<file path="config.mk">
export PLATFORM = asap7
export DESIGN_NAME = dispatch_steer
export DESIGN_NICKNAME = d
export VERILOG_FILES = /design/src/rtl/dispatch_steer.sv
export SDC_FILE = /design/constraint.sdc
export NUM_CORES = 1
export LEC_CHECK = 0
export BUFFER_PORTS_ARGS = -buffer_cell BUFx2_ASAP7_75t_R
export CORE_ASPECT_RATIO = 0.6
export CORE_MARGIN = 1.2
export CORE_UTILIZATION = 32
export CORNER = WC
export CTS_BUF_LIST = BUFx8_ASAP7_75t_R
export DETAILED_ROUTE_END_ITERATION = 8
export GPL_ROUTABILITY_DRIVEN = 0
export PLACE_DENSITY = 0.53
export REMOVE_ABC_BUFFERS = 1
export SYNTH_ARGS = -nofsm -noshare
export SYNTH_HDL_FRONTEND = slang
export SYNTH_SLANG_ARGS = --single-unit
</file>
<file path="constraint.sdc">
# times in ps, capacitances in fF
create_clock -name clk -period 1040 [get_ports clk]
set_input_delay 104 -clock clk [delete_from_list [all_inputs] [get_ports clk]]
set_output_delay 104 -clock clk [all_outputs]
set_load 2 [all_outputs]
</file>
<file path="src/rtl/dispatch_steer.sv">
// dispatch_steer: in-order staging buffer between rename/dispatch and the
// per-pipe scheduler array. The head packet is steered round-robin to the
// first non-full pipe, and its global producer tag is returned to rename.

package dispatch_pkg;
    parameter int NUM_FUS    = 2;
    parameter int RS_ENTRIES = 4;

    typedef struct packed {
        logic [7:0]  opcode;
        logic [4:0]  rd;
        logic [18:0] payload;
    } disp_packet_t;
endpackage

module dispatch_steer #(
    parameter int NUM_PIPES  = dispatch_pkg::NUM_FUS,
    parameter int BUF_DEPTH  = 4,
    parameter int RS_ENTRIES = dispatch_pkg::RS_ENTRIES,
    parameter int DEP_W      = RS_ENTRIES * NUM_PIPES,
    parameter int TAG_W      = $clog2(DEP_W),
    localparam int IDX_W     = (RS_ENTRIES > 1) ? $clog2(RS_ENTRIES) : 1
) (
    input  logic                       clk,
    input  logic                       rst,
    input  logic                       flush,
    input  logic                       in_valid,
    output logic                       in_ready,
    input  dispatch_pkg::disp_packet_t in_pkt,
    input  logic [DEP_W-1:0]           in_dep_mask,
    input  logic [NUM_PIPES-1:0]       rs_full,
    input  logic [NUM_PIPES*IDX_W-1:0] rs_entry_idx,
    output logic [NUM_PIPES-1:0]       disp_valid,
    output dispatch_pkg::disp_packet_t disp_pkt,
    output logic [DEP_W-1:0]           disp_dep_mask,
    output logic [TAG_W-1:0]           disp_tag,
    output logic [31:0]                stall_cnt
);

    localparam int PTR_W  = $clog2(BUF_DEPTH);
    localparam int CNT_W  = PTR_W + 1;
    localparam int PIPE_W = (NUM_PIPES > 1) ? $clog2(NUM_PIPES) : 1;

    dispatch_pkg::disp_packet_t pkt_mem  [BUF_DEPTH];
    logic [DEP_W-1:0]           mask_mem [BUF_DEPTH];

    logic [PTR_W-1:0]  head_ptr;
    logic [PTR_W-1:0]  tail_ptr;
    logic [CNT_W-1:0]  count;
    logic [PIPE_W-1:0] rr_ptr;

    logic              enq;
    logic              active;
    logic              sel_found;
    logic [PIPE_W-1:0] sel_pipe;
    logic [PIPE_W-1:0] rr_next;
    logic              fire;
    logic              stall_evt;
    logic [IDX_W-1:0]  sel_entry;

    // Readiness looks only at the registered count, so a same-cycle dequeue never opens a slot.
    always_comb begin
        in_ready  = !rst && (count != CNT_W'(BUF_DEPTH));
        enq       = in_valid && in_ready;
        active    = !rst && !flush && (count != '0);
        fire      = active && sel_found;
        stall_evt = active && !sel_found;
    end

    // Round-robin search starting at rr_ptr for the first pipe with room.
    always_comb begin
        logic [PIPE_W:0] cand;
        sel_found = 1'b0;
        sel_pipe  = '0;
        cand      = '0;
        for (int i = 0; i < NUM_PIPES; i++) begin
            cand = {1'b0, rr_ptr} + (PIPE_W+1)'(i);
            if (cand >= (PIPE_W+1)'(NUM_PIPES)) begin
                cand = cand - (PIPE_W+1)'(NUM_PIPES);
            end
            if (!sel_found && !rs_full[cand[PIPE_W-1:0]]) begin
                sel_found = 1'b1;
                sel_pipe  = cand[PIPE_W-1:0];
            end
        end
    end

    // Head packet is broadcast; the strobe, tag and next pointer follow the chosen pipe.
    always_comb begin
        disp_pkt      = pkt_mem[head_ptr];
        disp_dep_mask = mask_mem[head_ptr];
        sel_entry     = rs_entry_idx[int'(sel_pipe)*IDX_W +: IDX_W];
        disp_tag      = TAG_W'(sel_pipe) * TAG_W'(RS_ENTRIES) + TAG_W'(sel_entry);
        disp_valid    = fire ? (NUM_PIPES'(1) << sel_pipe) : '0;
        rr_next       = (int'(sel_pipe) == NUM_PIPES - 1) ? '0 : sel_pipe + PIPE_W'(1);
    end

    // Packet storage; flush and reset both discard a same-cycle write.
    always_ff @(posedge clk) begin
        if (enq && !flush) begin
            pkt_mem[tail_ptr]  <= in_pkt;
            mask_mem[tail_ptr] <= in_dep_mask;
        end
    end

    // Pointers, occupancy, round-robin pointer and stall counter.
    always_ff @(posedge clk) begin
        if (rst) begin
            head_ptr  <= '0;
            tail_ptr  <= '0;
            count     <= '0;
            rr_ptr    <= '0;
            stall_cnt <= '0;
        end else if (flush) begin
            head_ptr <= '0;
            tail_ptr <= '0;
            count    <= '0;
        end else begin
            if (enq) begin
                tail_ptr <= tail_ptr + PTR_W'(1);
            end
            if (fire) begin
                head_ptr <= head_ptr + PTR_W'(1);
                rr_ptr   <= rr_next;
            end
            if (enq && !fire) begin
                count <= count + CNT_W'(1);
            end else if (!enq && fire) begin
                count <= count - CNT_W'(1);
            end
            if (stall_evt && (stall_cnt != 32'hFFFF_FFFF)) begin
                stall_cnt <= stall_cnt + 32'd1;
            end
        end
    end

endmodule

</file>
<file path="asap7_excerpts/config.mk">
# From asap7/config.mk (excerpt)
# A value set with ?= is a default, which the design's own settings replace.
export DONT_USE_CELLS          = *x1p*_ASAP7* *xp*_ASAP7*
export DONT_USE_CELLS          += SDF* ICG*
export IO_PLACER_H             ?= M4
export IO_PLACER_V             ?= M5
export PLACE_DENSITY ?= 0.60
export MIN_ROUTING_LAYER       ?= M2
export MIN_CLK_ROUTING_LAYER   ?= M4
export MAX_ROUTING_LAYER       ?= M7
</file>
<file path="asap7_excerpts/tech.lef">
# From asap7/lef/asap7_tech_1x_201209.lef (excerpt)
LAYER M1
  TYPE ROUTING ;
  DIRECTION VERTICAL ;
  PITCH 0.036 ;
  WIDTH 0.018 ;
END M1
LAYER M2
  TYPE ROUTING ;
  DIRECTION HORIZONTAL ;
  WIDTH 0.018 ;
  PITCH 0.045 0.036 ;
END M2
LAYER M3
  TYPE ROUTING ;
  DIRECTION VERTICAL ;
  PITCH 0.036 ;
  WIDTH 0.018 ;
END M3
LAYER M4
  TYPE ROUTING ;
  DIRECTION HORIZONTAL ;
  PITCH 0.048 ;
  WIDTH 0.024 ;
END M4
LAYER M5
  TYPE ROUTING ;
  DIRECTION VERTICAL ;
  PITCH 0.048 ;
  WIDTH 0.024 ;
END M5
LAYER M6
  TYPE ROUTING ;
  DIRECTION HORIZONTAL ;
  PITCH 0.064 ;
  WIDTH 0.032 ;
END M6
LAYER M7
  TYPE ROUTING ;
  DIRECTION VERTICAL ;
  PITCH 0.064 ;
  WIDTH 0.032 ;
  TYPE ROUTING ;
  DIRECTION VERTICAL ;
END M7
# From asap7/lef/asap7sc7p5t_28_R_1x_220121a.lef (excerpt)
SITE asap7sc7p5t
  CLASS CORE ;
  SIZE 0.054 BY 0.270 ;
END asap7sc7p5t
</file>
<file path="asap7_excerpts/setRC.tcl">
# From asap7/setRC.tcl (excerpt)
# kohm/um and fF/um, for estimates until the routed wires are extracted.
set_layer_rc -layer M2 -resistance 4.62311E-02 -capacitance 1.84542E-01
set_layer_rc -layer M3 -resistance 3.63251E-02 -capacitance 1.53955E-01
set_layer_rc -layer M4 -resistance 2.03083E-02 -capacitance 1.89434E-01
set_layer_rc -layer M5 -resistance 1.93005E-02 -capacitance 1.71593E-01
set_layer_rc -layer M6 -resistance 1.18619E-02 -capacitance 1.76146E-01
set_layer_rc -layer M7 -resistance 1.25311E-02 -capacitance 1.47030E-01
set_wire_rc -signal -resistance 3.23151E-02 -capacitance 1.73323E-01
set_wire_rc -clock -resistance 5.13971E-02 -capacitance 1.44549E-01
</file>
<file path="asap7_excerpts/cells.lib">
/* Parts of the Liberty data used for synthesis and timing (excerpt, values as in the source).
   Cells: for some kinds of gate, the type with the most total area after synthesis of run 1. Some
   cells of the worst setup path after layout of run 1 are included. Some of that path's arcs have
   their delay table, with only the index points near the path's slews and loads. Where several
   tables fit an arc's edges, the slowest sets its delay; tables that set no delay on this path are
   left out. Units and nominal conditions, the same in each file, are given once. Other cells,
   attributes and tables are omitted. */
/* asap7/lib/NLDM/asap7sc7p5t_AO_RVT_SS_nldm_211120.lib.gz */
library (asap7sc7p5t_AO_RVT_SS_nldm_211120) {
  delay_model : table_lookup;
  capacitive_load_unit (1,ff);
  leakage_power_unit : "1pW";
  time_unit : "1ps";
  voltage_unit : "1V";
  nom_temperature : 100;
  nom_voltage : 0.63;
  operating_conditions (PVT_0P63V_100C) {
    process : 1;
    temperature : 100;
    voltage : 0.63;
  }
  lu_table_template (delay_template_7x7_x1) {
    variable_1 : input_net_transition;
    variable_2 : total_output_net_capacitance;
  }
  cell (AO21x1_ASAP7_75t_R) {
    area : 0.08748;
    leakage_power () {
      value : 1595.57;
    }
    pin (Y) {
      direction : output;
      function : "(A1 * A2) + (B)";
      timing () {
        related_pin : "B";
        timing_sense : positive_unate;
        timing_type : combinational;
        when : "(!A1 * A2)";
        cell_fall (delay_template_7x7_x1) {
          index_1 ("20, 40");
          index_2 ("0.72, 1.44");
          values ( \
            "34.9007, 39.5338", \
            "39.6074, 44.2429" \
          );
        }
      }
    }
    pin (A1) {
      direction : input;
      capacitance : 0.514506;
    }
    pin (A2) {
      direction : input;
      capacitance : 0.528252;
    }
    pin (B) {
      direction : input;
      capacitance : 0.529141;
    }
  }
}
/* asap7/lib/NLDM/asap7sc7p5t_INVBUF_RVT_SS_nldm_220122.lib.gz */
library (asap7sc7p5t_INVBUF_RVT_SS_nldm_211120) {
  lu_table_template (delay_template_7x7_x1) {
    variable_1 : input_net_transition;
    variable_2 : total_output_net_capacitance;
  }
  cell (BUFx5_ASAP7_75t_R) {
    area : 0.11664;
    pin (Y) {
      direction : output;
      function : "A";
      timing () {
        related_pin : "A";
        timing_sense : positive_unate;
        timing_type : combinational;
        cell_rise (delay_template_7x7_x1) {
          index_1 ("80, 160");
          index_2 ("23.04, 46.08, 92.16, 184.32");
          values ( \
            "82.1981, 112.096, 171.504, 290.348", \
            "99.8449, 129.812, 189.369, 308.003" \
          );
        }
      }
    }
    pin (A) {
      direction : input;
      capacitance : 0.587514;
    }
  }
}
/* asap7/lib/NLDM/asap7sc7p5t_OA_RVT_SS_nldm_211120.lib.gz */
library (asap7sc7p5t_OA_RVT_SS_nldm_211120) {
  lu_table_template (delay_template_7x7_x1) {
    variable_1 : input_net_transition;
    variable_2 : total_output_net_capacitance;
  }
  cell (OA211x2_ASAP7_75t_R) {
    area : 0.11664;
    pin (Y) {
      direction : output;
      function : "(A1 * B * C) + (A2 * B * C)";
      timing () {
        related_pin : "B";
        timing_sense : positive_unate;
        timing_type : combinational;
        when : "(A1 * A2 * C)";
        cell_fall (delay_template_7x7_x1) {
          index_1 ("40, 80, 160");
          index_2 ("1.44, 2.88, 5.76");
          values ( \
            "64.5959, 70.8144, 80.6286", \
            "79.7972, 85.8514, 95.6142", \
            "105.545, 112.206, 122.343" \
          );
        }
      }
    }
    pin (A1) {
      direction : input;
      capacitance : 0.452518;
    }
    pin (A2) {
      direction : input;
      capacitance : 0.481403;
    }
    pin (B) {
      direction : input;
      capacitance : 0.364942;
    }
    pin (C) {
      direction : input;
      capacitance : 0.375156;
    }
  }
}
/* asap7/lib/NLDM/asap7sc7p5t_SEQ_RVT_SS_nldm_220123.lib */
library (asap7sc7p5t_SEQ_RVT_SS_nldm_220123) {
  lu_table_template (delay_template_7x7) {
    variable_1 : input_net_transition;
    variable_2 : total_output_net_capacitance;
  }
  cell (DFFHQNx1_ASAP7_75t_R) {
    area : 0.2916;
    leakage_power () {
      value : 3148.24;
    }
    pin (QN) {
      direction : output;
      function : "IQN";
    }
    pin (CLK) {
      direction : input;
      capacitance : 0.446638;
    }
    pin (D) {
      direction : input;
      capacitance : 0.524726;
    }
    ff (IQN,IQNN) {
      clocked_on : "CLK";
      next_state : "!D";
    }
  }
  cell (DFFHQNx3_ASAP7_75t_R) {
    area : 0.32076;
    pin (QN) {
      direction : output;
      function : "IQN";
      timing () {
        related_pin : "CLK";
        timing_sense : non_unate;
        timing_type : rising_edge;
        cell_rise (delay_template_7x7) {
          index_1 ("20, 40");
          index_2 ("23.04, 46.08");
          values ( \
            "158.621, 210.676", \
            "165.425, 217.479" \
          );
        }
      }
    }
    pin (CLK) {
      direction : input;
      capacitance : 0.447474;
    }
    pin (D) {
      direction : input;
      capacitance : 0.52504;
    }
    ff (IQN,IQNN) {
      clocked_on : "CLK";
      next_state : "!D";
    }
  }
}
/* asap7/lib/NLDM/asap7sc7p5t_SIMPLE_RVT_SS_nldm_211120.lib.gz */
library (asap7sc7p5t_SIMPLE_RVT_SS_nldm_211120) {
  lu_table_template (delay_template_7x7_x1) {
    variable_1 : input_net_transition;
    variable_2 : total_output_net_capacitance;
  }
  cell (NAND2x1_ASAP7_75t_R) {
    area : 0.08748;
    pin (Y) {
      direction : output;
      function : "(!A) + (!B)";
      timing () {
        related_pin : "B";
        timing_sense : negative_unate;
        timing_type : combinational;
        cell_fall (delay_template_7x7_x1) {
          index_1 ("160, 320");
          index_2 ("0.72, 1.44");
          values ( \
            "28.3729, 38.0318", \
            "34.65, 47.8183" \
          );
        }
      }
    }
    pin (A) {
      direction : input;
      capacitance : 0.924899;
    }
    pin (B) {
      direction : input;
      capacitance : 0.924444;
    }
  }
  cell (NOR2x1_ASAP7_75t_R) {
    area : 0.08748;
    leakage_power () {
      value : 1352.53;
    }
    pin (Y) {
      direction : output;
      function : "(!A * !B)";
    }
    pin (A) {
      direction : input;
      capacitance : 0.940205;
    }
    pin (B) {
      direction : input;
      capacitance : 0.955654;
    }
  }
}
</file>
# Use of the excerpt's cells after synthesis of run 1
# synth_cells_by_type
cell,n,total_area_um2
DFFHQNx1,202,58.903
AO21x1,205,17.933
NOR2x1,175,15.309
NAND2x1,86,7.523
OA211x2,45,5.249
types not in the excerpt (25),367,28.883
total,1080,133.801

# Cell delays on the worst setup path of the routed design of run 1
# With extracted wires. A load is pins plus wire; the timer also models wire resistance, so a delay can differ from the table's value at that load.
# layout_path_start
kind,reg-to-output
launch_clock_arrival_ps,116.9
# layout_path_arcs
cell,arc,edges,wire_delay_in_ps,input_transition_ps,fanout,load_fF,cell_delay_ps
DFFHQNx3,CLK->QN,rise->rise,0.0,22.1,30,26.24,164.8
BUFx5,A->Y,rise->rise,5.3,158.1,80,68.29,137.8
NAND2x1,B->Y,rise->fall,42.2,258.5,1,0.58,30.0
OA211x2,B->Y,fall->fall,0.0,47.9,1,0.64,64.2
AO21x1,B->Y,fall->fall,0.1,25.3,1,0.87,37.1
BUFx2,A->Y,fall->fall,0.1,18.4,1,2.12,34.5
# layout_path_end
arrival_ps,633.0
required_ps,936.0
slack_ps,303.0

==> results.tsv, run 1 <==
stage	metric	value	unit
status	outcome	finished clean	
cts	cts.sinks	202	
worst_setup_path	worstPathMaxFanout	80	
drt	dr.pass1.iters	4	
synthesis	synth_common_cells	AO21x1 (205), DFFHQNx1 (202), NOR2x1 (175), INVx1 (123), NAND2x1 (86)	
worst_setup_path	r2r-end	pkt_mem[1][29]	
hold_path	whs_endpoint	pkt_mem[3][3]	
place	place_area	142	µm²
timing	tightest_slew	270	ps
floorplanning	rows	58	
floorplanning	die_y	18.2	µm
cts	ctsResizeCount	0	
place	place_hpwl	1.69	mm
synthesis	synth.avg_cell_area	0.124	µm²
final_layout	final_cell_area	148	µm²
worst_setup_path	critPathKind	flop to output port	
synthesis	synth_cells	1080	
final_layout	drive_gt1_frac	0.256	
synthesis	ys_seq_elements	202	
timing	fin_crit_sh	0.709	
timing	setup_viol	0	
drt	route.detailed.drc	0	
power_and_ir_drop	vdd_drop_max	0.935	mV
synthesis	synthFlopType	DFFHQNx1	
final_layout	nNetsFinal	1213	
drt	num_vias	8851	
timing	finalCriticalPeriod	737	ps
timing	final-hold-violation-count	0	
timing	maxSlewHeadroom	0.158	
synthesis	synth_most_common_cell	AO21x1	
synthesis	syn_area	134	µm²
timing	slew_violations	0	
place	pre_cts_ws	343	ps
drt	ant_nets	0	
hold_path	min_from	in_pkt[3]	
power_and_ir_drop	powerDensity	2920	nW/µm²
timing	setup_ws	303	ps
global_routing	grt_use_total	0.0603	
power_and_ir_drop	leakage	1880	nW
floorplanning	coreArea	413	µm²
synthesis	synthTopCellsByArea	DFFHQNx1 (44%), AO21x1 (13%), NOR2x1 (11%)	
cts	cts.path.max_buffers	3	
cts	insertion_delay	118	ps
final_layout	areaGrowthSynthToFinish	11.0	%
timing	fmax	1.36	GHz
drt	routed-wl-m3	1.05	mm
synthesis	yosysSeqAreaShare	0.440	
floorplanning	io_pins	128	
run	maxCapViolCount	0	
worst_setup_path	worst-r2r-cell-count	6	
synthesis	synth_cell_types	30	
worst_setup_path	rrSetupSlack	406	ps
cts	cts_tree	done	
synthesis	yosysTopAreaCellShare	0.440	
synthesis	yosysWarnings	1	
global_routing	grt_pass1_wl	4.13	mm
worst_setup_path	r2r-start	count[0]	
drt	wl_m4	151	µm
cts	cts_hold_buffers	0	
worst_setup_path	setup.worst_path.end_class	output port	
place	portBuffers	127	
worst_setup_path	start_kind	flop	
synthesis	yosys.area.top_type	DFFHQNx1	
floorplanning	start_util	0.324	
timing	rsz0062_at_grt	no	
floorplanning	die_w	28.8	µm
worst_setup_path	worstPathRequired	936	ps
synthesis	synthArstFlopShare	0	
floorplanning	dieArea	525	µm²
drt	m2_length	1.30	mm
cts	path_clk_slew	23	ps
global_routing	grt_pass1_vias	8094	
timing	skew	7.66	ps
timing	fin_tns_setup	0	ps
drt	via_per_inst	6.67	
hold_path	hold_depth	2	
drt	drt_wl_total	2.67	mm
drt	drtIter0Drc	176	
place	dp_cells	1282	
cts	cts_setup_buffers	0	
cts	numCtsBuffers	25	
worst_setup_path	worstPathArrival	633	ps
hold_path	hold_class	input port to flop	
global_routing	grt_max_degree	81	
final_layout	antenna_cells	0	
global_routing	grt.overflow.total	0	
cts	ctsHtreeMaxLevel	1	
final_layout	instances_no_fill	1327	
cts	cts-root-buf	BUFx8	
timing	whs	25.6	ps
drt	wl_per_cell	2.01	µm
[layout make-up]
| class | count | area (µm²) |
|---|---|---|
| repair buffers | 137 | 10.2 |
| well taps | 146 | 4.26 |
| multi-input cells | 674 | 63.4 |
| clock buffers | 32 | 5.60 |
| inverters | 123 | 5.39 |
| flip-flops and latches | 202 | 58.9 |
| fillers | 2047 | 264 |
| clock inverters | 13 | 0.671 |
[placed cells by master (no fill, tap or decap), drive strengths merged]
cell	netlist	routed
AO21	205	205
DFFHQN	202	202
NOR2	175	175
BUF	81	169
INV	123	136
NAND2	86	86
OA211	45	45
OA21	44	44
OR3	19	19
AND3	18	18
OAI21	16	16
AND2	14	14
OR4	13	13
XNOR2	9	9
OR2	7	7
AOI21	6	6
OR5	6	6
AOI211	4	4
AND4	1	1
AND5	1	1
AOI221	1	1
XOR2	1	1
NOR3	1	1
AO32	1	1
AO22	1	1
[sequential cells by signal, indices dropped and copies added, names as in the netlist, named ones only]
signal,count
count,3
head_ptr,2
mask_mem,32
pkt_mem,128
rr_ptr,1
stall_cnt,32
tail_ptr,2
[worst max path at each step]
| stage | startpoint | end |
|---|---|---|
| finish | flop | disp_dep_mask[0] |
| global route | flop | disp_pkt[3] |
| CTS | flop | disp_pkt[3] |
| detailed placement | rst | pkt_mem[1][11] |
| global placement | rst | pkt_mem[1][21] |
| floorplan | flop | disp_dep_mask[4] |
[where the power goes]
group | internal (mW) | switching [mW] | total, mW | leakage [nW]
logic | 0.0392 | 0.0273 | 0.0676 | 1140
clock network | 0.0833 | 0.0657 | 0.149 | 113
registers | 0.206 | 0.0111 | 0.217 | 628
total | 0.328 | 0.104 | 0.434 | 1880
[routing by layer]
metal	GRT usage	vias up	part of all wire
M1	-	3682	-
M2	0.157	4729	0.49
M3	0.0989	304	0.39
M4	0.0186	136	0.057
M5	0.0234	0	0.066
M6	0	0	0
M7	0	-	0
[through the flow]
step	total power [mW]	util
floorplan	0.274	-
global placement	0.292	0.345
detailed placement	0.292	0.345
CTS	0.438	0.360
global route	0.449	0.360
finish	0.434	0.360
[cell families after synthesis]
group,share of synthesized area
buffers and inverters,0.0858
flip-flops,0.440
AND/OR/NAND/NOR,0.227
AO/OA/AOI/OAI,0.235
XOR/XNOR,0.0120
[critical path, cell delays in order (launching register included)]
cell      delay (ps)
DFFHQNx3         165
BUFx5            138
NAND2x1           30
OA211x2           64
AO21x1            37
BUFx2             34
Note: power is estimated with default switching activity, not from simulation.
==> run 2, diff against run 1 <==
- PLACE_DENSITY: 0.53 -> 0.55
- clock period: 1040 -> 670 ps (I/O delays scaled with it)
==> run 2 against run 1 <==
Against the previous run:
- clock power up 51%
- clock-buffer cell count down 1
- sequential share of layout area down 0.83 points
- clock skew up 1.6 ps
- critical endpoint is now disp_pkt[16]
- largest cell class unchanged
==> results.tsv, run 2 (synthesized netlist as in run 1, its figures left out) <==
stage	metric	value	unit	change
status	outcome	finished clean		unchanged
final_layout	areaGrowthSynthToFinish	13.4	%	was 11.0%
floorplanning	io_pins	128		unchanged
drt	wl_per_cell	1.92	µm	was 2.01 µm
worst_setup_path	critPathKind	flop to output port		unchanged
timing	tightest_slew	235	ps	was 270 ps
worst_setup_path	start_kind	flop		unchanged
place	portBuffers	127		unchanged
worst_setup_path	rrSetupSlack	115	ps	was 406 ps
drt	route.detailed.drc	0		unchanged
floorplanning	die_y	18.2	µm	unchanged
worst_setup_path	worstPathMaxFanout	40		was 80
power_and_ir_drop	finalPower	670	µW	was 434 µW
global_routing	grt_pass1_vias	8354		was 8094
worst_setup_path	crit_chain	INVx2 -> OA211x2 -> AO21x1 -> BUFx2		was BUFx5 -> NAND2x1 -> OA211x2 -> AO21x1 -> BUFx2
floorplanning	dieArea	525	µm²	unchanged
drt	drtIter0Drc	177		was 176
worst_setup_path	setup.worst_path.end_class	output port		unchanged
cts	numCtsBuffers	26		was 25
final_layout	top_register	pkt_mem		unchanged
hold_path	hold_class	input port to flop		unchanged
drt	drt_wl_total	2.62	mm	was 2.67 mm
floorplanning	die_w	28.8	µm	unchanged
timing	fin_crit_sh	0.929		
hold_path	whs_endpoint	mask_mem[0][3]		was pkt_mem[3][3]
cts	cts.path.max_buffers	3		unchanged
drt	num_vias	8985		was 8851
final_layout	top_regs	pkt_mem: 128 flops, mask_mem: 32 flops, stall_cnt: 32 flops		unchanged
final_layout	antenna_cells	0		unchanged
worst_setup_path	critPathMaxStageDelay	128	ps	was 165 ps
cts	cts.sinks	202		unchanged
final_layout	nNetsFinal	1258		was 1213
hold_path	hold_depth	3		was 2
hold_path	min_from	in_dep_mask[3]		was in_pkt[3]
final_layout	largest_reg_flops	128		unchanged
global_routing	grt_max_degree	81		unchanged
timing	maxSlewHeadroom	0.266		was 0.158
cts	ctsHtreeMaxLevel	1		unchanged
final_layout	drive_gt1_frac	0.282		was 0.256
cts	cts_tree	done		unchanged
cts	cts-root-buf	BUFx8		unchanged
timing	rsz0062_at_grt	no		unchanged
final_layout	post-route-util	0.368		was 0.360
final_layout	layout_commonest_cell	AO21x1		unchanged
worst_setup_path	r2r-end	stall_cnt[20]		was pkt_mem[1][29]
global_routing	grt_use_total	0.0602		was 0.0603
floorplanning	rows	58		unchanged
cts	insertion_delay	119	ps	was 118 ps
floorplanning	coreArea	413	µm²	unchanged
global_routing	grt.overflow.total	0		unchanged
cts	cts_setup_buffers	0		unchanged
power_and_ir_drop	vdd_drop_max	1.42	mV	was 0.935 mV
timing	final-hold-violation-count	0		unchanged
worst_setup_path	worstPathRequired	603	ps	was 936 ps
drt	dr.pass1.iters	3		was 4
drt	ant_nets	0		unchanged
timing	setup_viol	0		unchanged
worst_setup_path	critPathSlowestCell	DFFHQNx2		was DFFHQNx3
floorplanning	start_util	0.324		unchanged
final_layout	mostFrequentLayoutCells	AO21x1 (205), DFFHQNx1 (200), NOR2x1 (175)		unchanged
run	maxCapViolCount	0		unchanged
global_routing	grt_pass1_wl	4.15	mm	was 4.13 mm
worst_setup_path	crit_family	compound AO/OA/AOI/OAI gates		was buffers and inverters
worst_setup_path	worst-r2r-cell-count	6		unchanged
power_and_ir_drop	leakage	1930	nW	was 1880 nW
drt	via_per_inst	6.57		was 6.67
cts	path_clk_slew	22	ps	was 23 ps
worst_setup_path	r2r-start	stall_cnt[3]		was count[0]
worst_setup_path	path_buf_inv	2		unchanged
place	place_hpwl	1.69	mm	about the same
worst_setup_path	worstPathArrival	555	ps	was 633 ps
timing	skew	9.29	ps	was 7.66 ps
timing	fmax	1.61	GHz	
timing	slew_violations	0		unchanged
timing	finalCriticalPeriod	622	ps	
power_and_ir_drop	powerDensity	4410	nW/µm²	was 2920 nW/µm²
==> run 2: power breakdown <==
part           switching (mW)  internal, mW
registers              0.0172         0.319
logic                  0.0430        0.0632
clock network          0.0997         0.125
==> run 2: worst register-to-register path, delay by kind of cell, from the launching register on <==
family | cells | stage delay (ps)
flip-flops | 1 | 108
AND/OR/NAND/NOR | 5 | 381
AO/OA/AOI/OAI | 1 | 57
==> run 2: area by class of cell <==
type | count | area (µm²)
clock buffers | 31 | 5.42
clock inverters | 11 | 0.598
fillers | 2019 | 261
inverters | 123 | 5.39
multi-input cells | 674 | 63.4
flip-flops and latches | 202 | 58.9
well taps | 146 | 4.26
repair buffers | 181 | 13.6
==> run 2: through the flow <==
| step | instances | setup TNS [ps] | cell area, µm² | setup WS, ps | hold WS, ps |
|---|---|---|---|---|---|
| 4_1_cts | 1368 | 0 | 152 | 36.5 | 7.32 |
| 6_report | 1368 | 0 | 152 | 47.6 | 12.6 |
| 3_5_place_dp | 1285 | 0 | 143 | 119 | 86.2 |
| 5_1_grt | 1368 | 0 | 152 | 12.0 | 4.75 |
| 3_3_place_gp | 1285 | 0 | 143 | 125 | 85.7 |
| 2_1_floorplan | 999 | -48693 | 128 | -503 | 58.3 |
==> run 2: worst max path at each step <==
stage                             from               end  depth (start not counted)  slack, ps
final                             flop      disp_pkt[16]                          4         48
after global routing              flop      disp_pkt[16]                          4         12
after CTS                         flop      disp_pkt[16]                          4         36
after detailed placement  stall_cnt[3]     stall_cnt[12]                          6        119
after global placement    stall_cnt[3]     stall_cnt[12]                          6        125
after floorplan                   flop  disp_dep_mask[4]                          2       -503
==> run 2: repair_timing <==
action                                 CTS  global route
resized for setup                        0             0
hold buffers                            41             0
endpoints found under the hold margin  162             0
==> run 2: per-layer routing <==
layer / global-route usage / wire length (µm) / vias up
M1: - / - / 3768
M3: 0.108 / 1080 / 322
M4: 0.0171 / 141 / 137
M5: 0.0177 / 141 / 0
M2: 0.152 / 1250 / 4758
M6: 0 / 0 / 0
M7: 0 / 0 / -
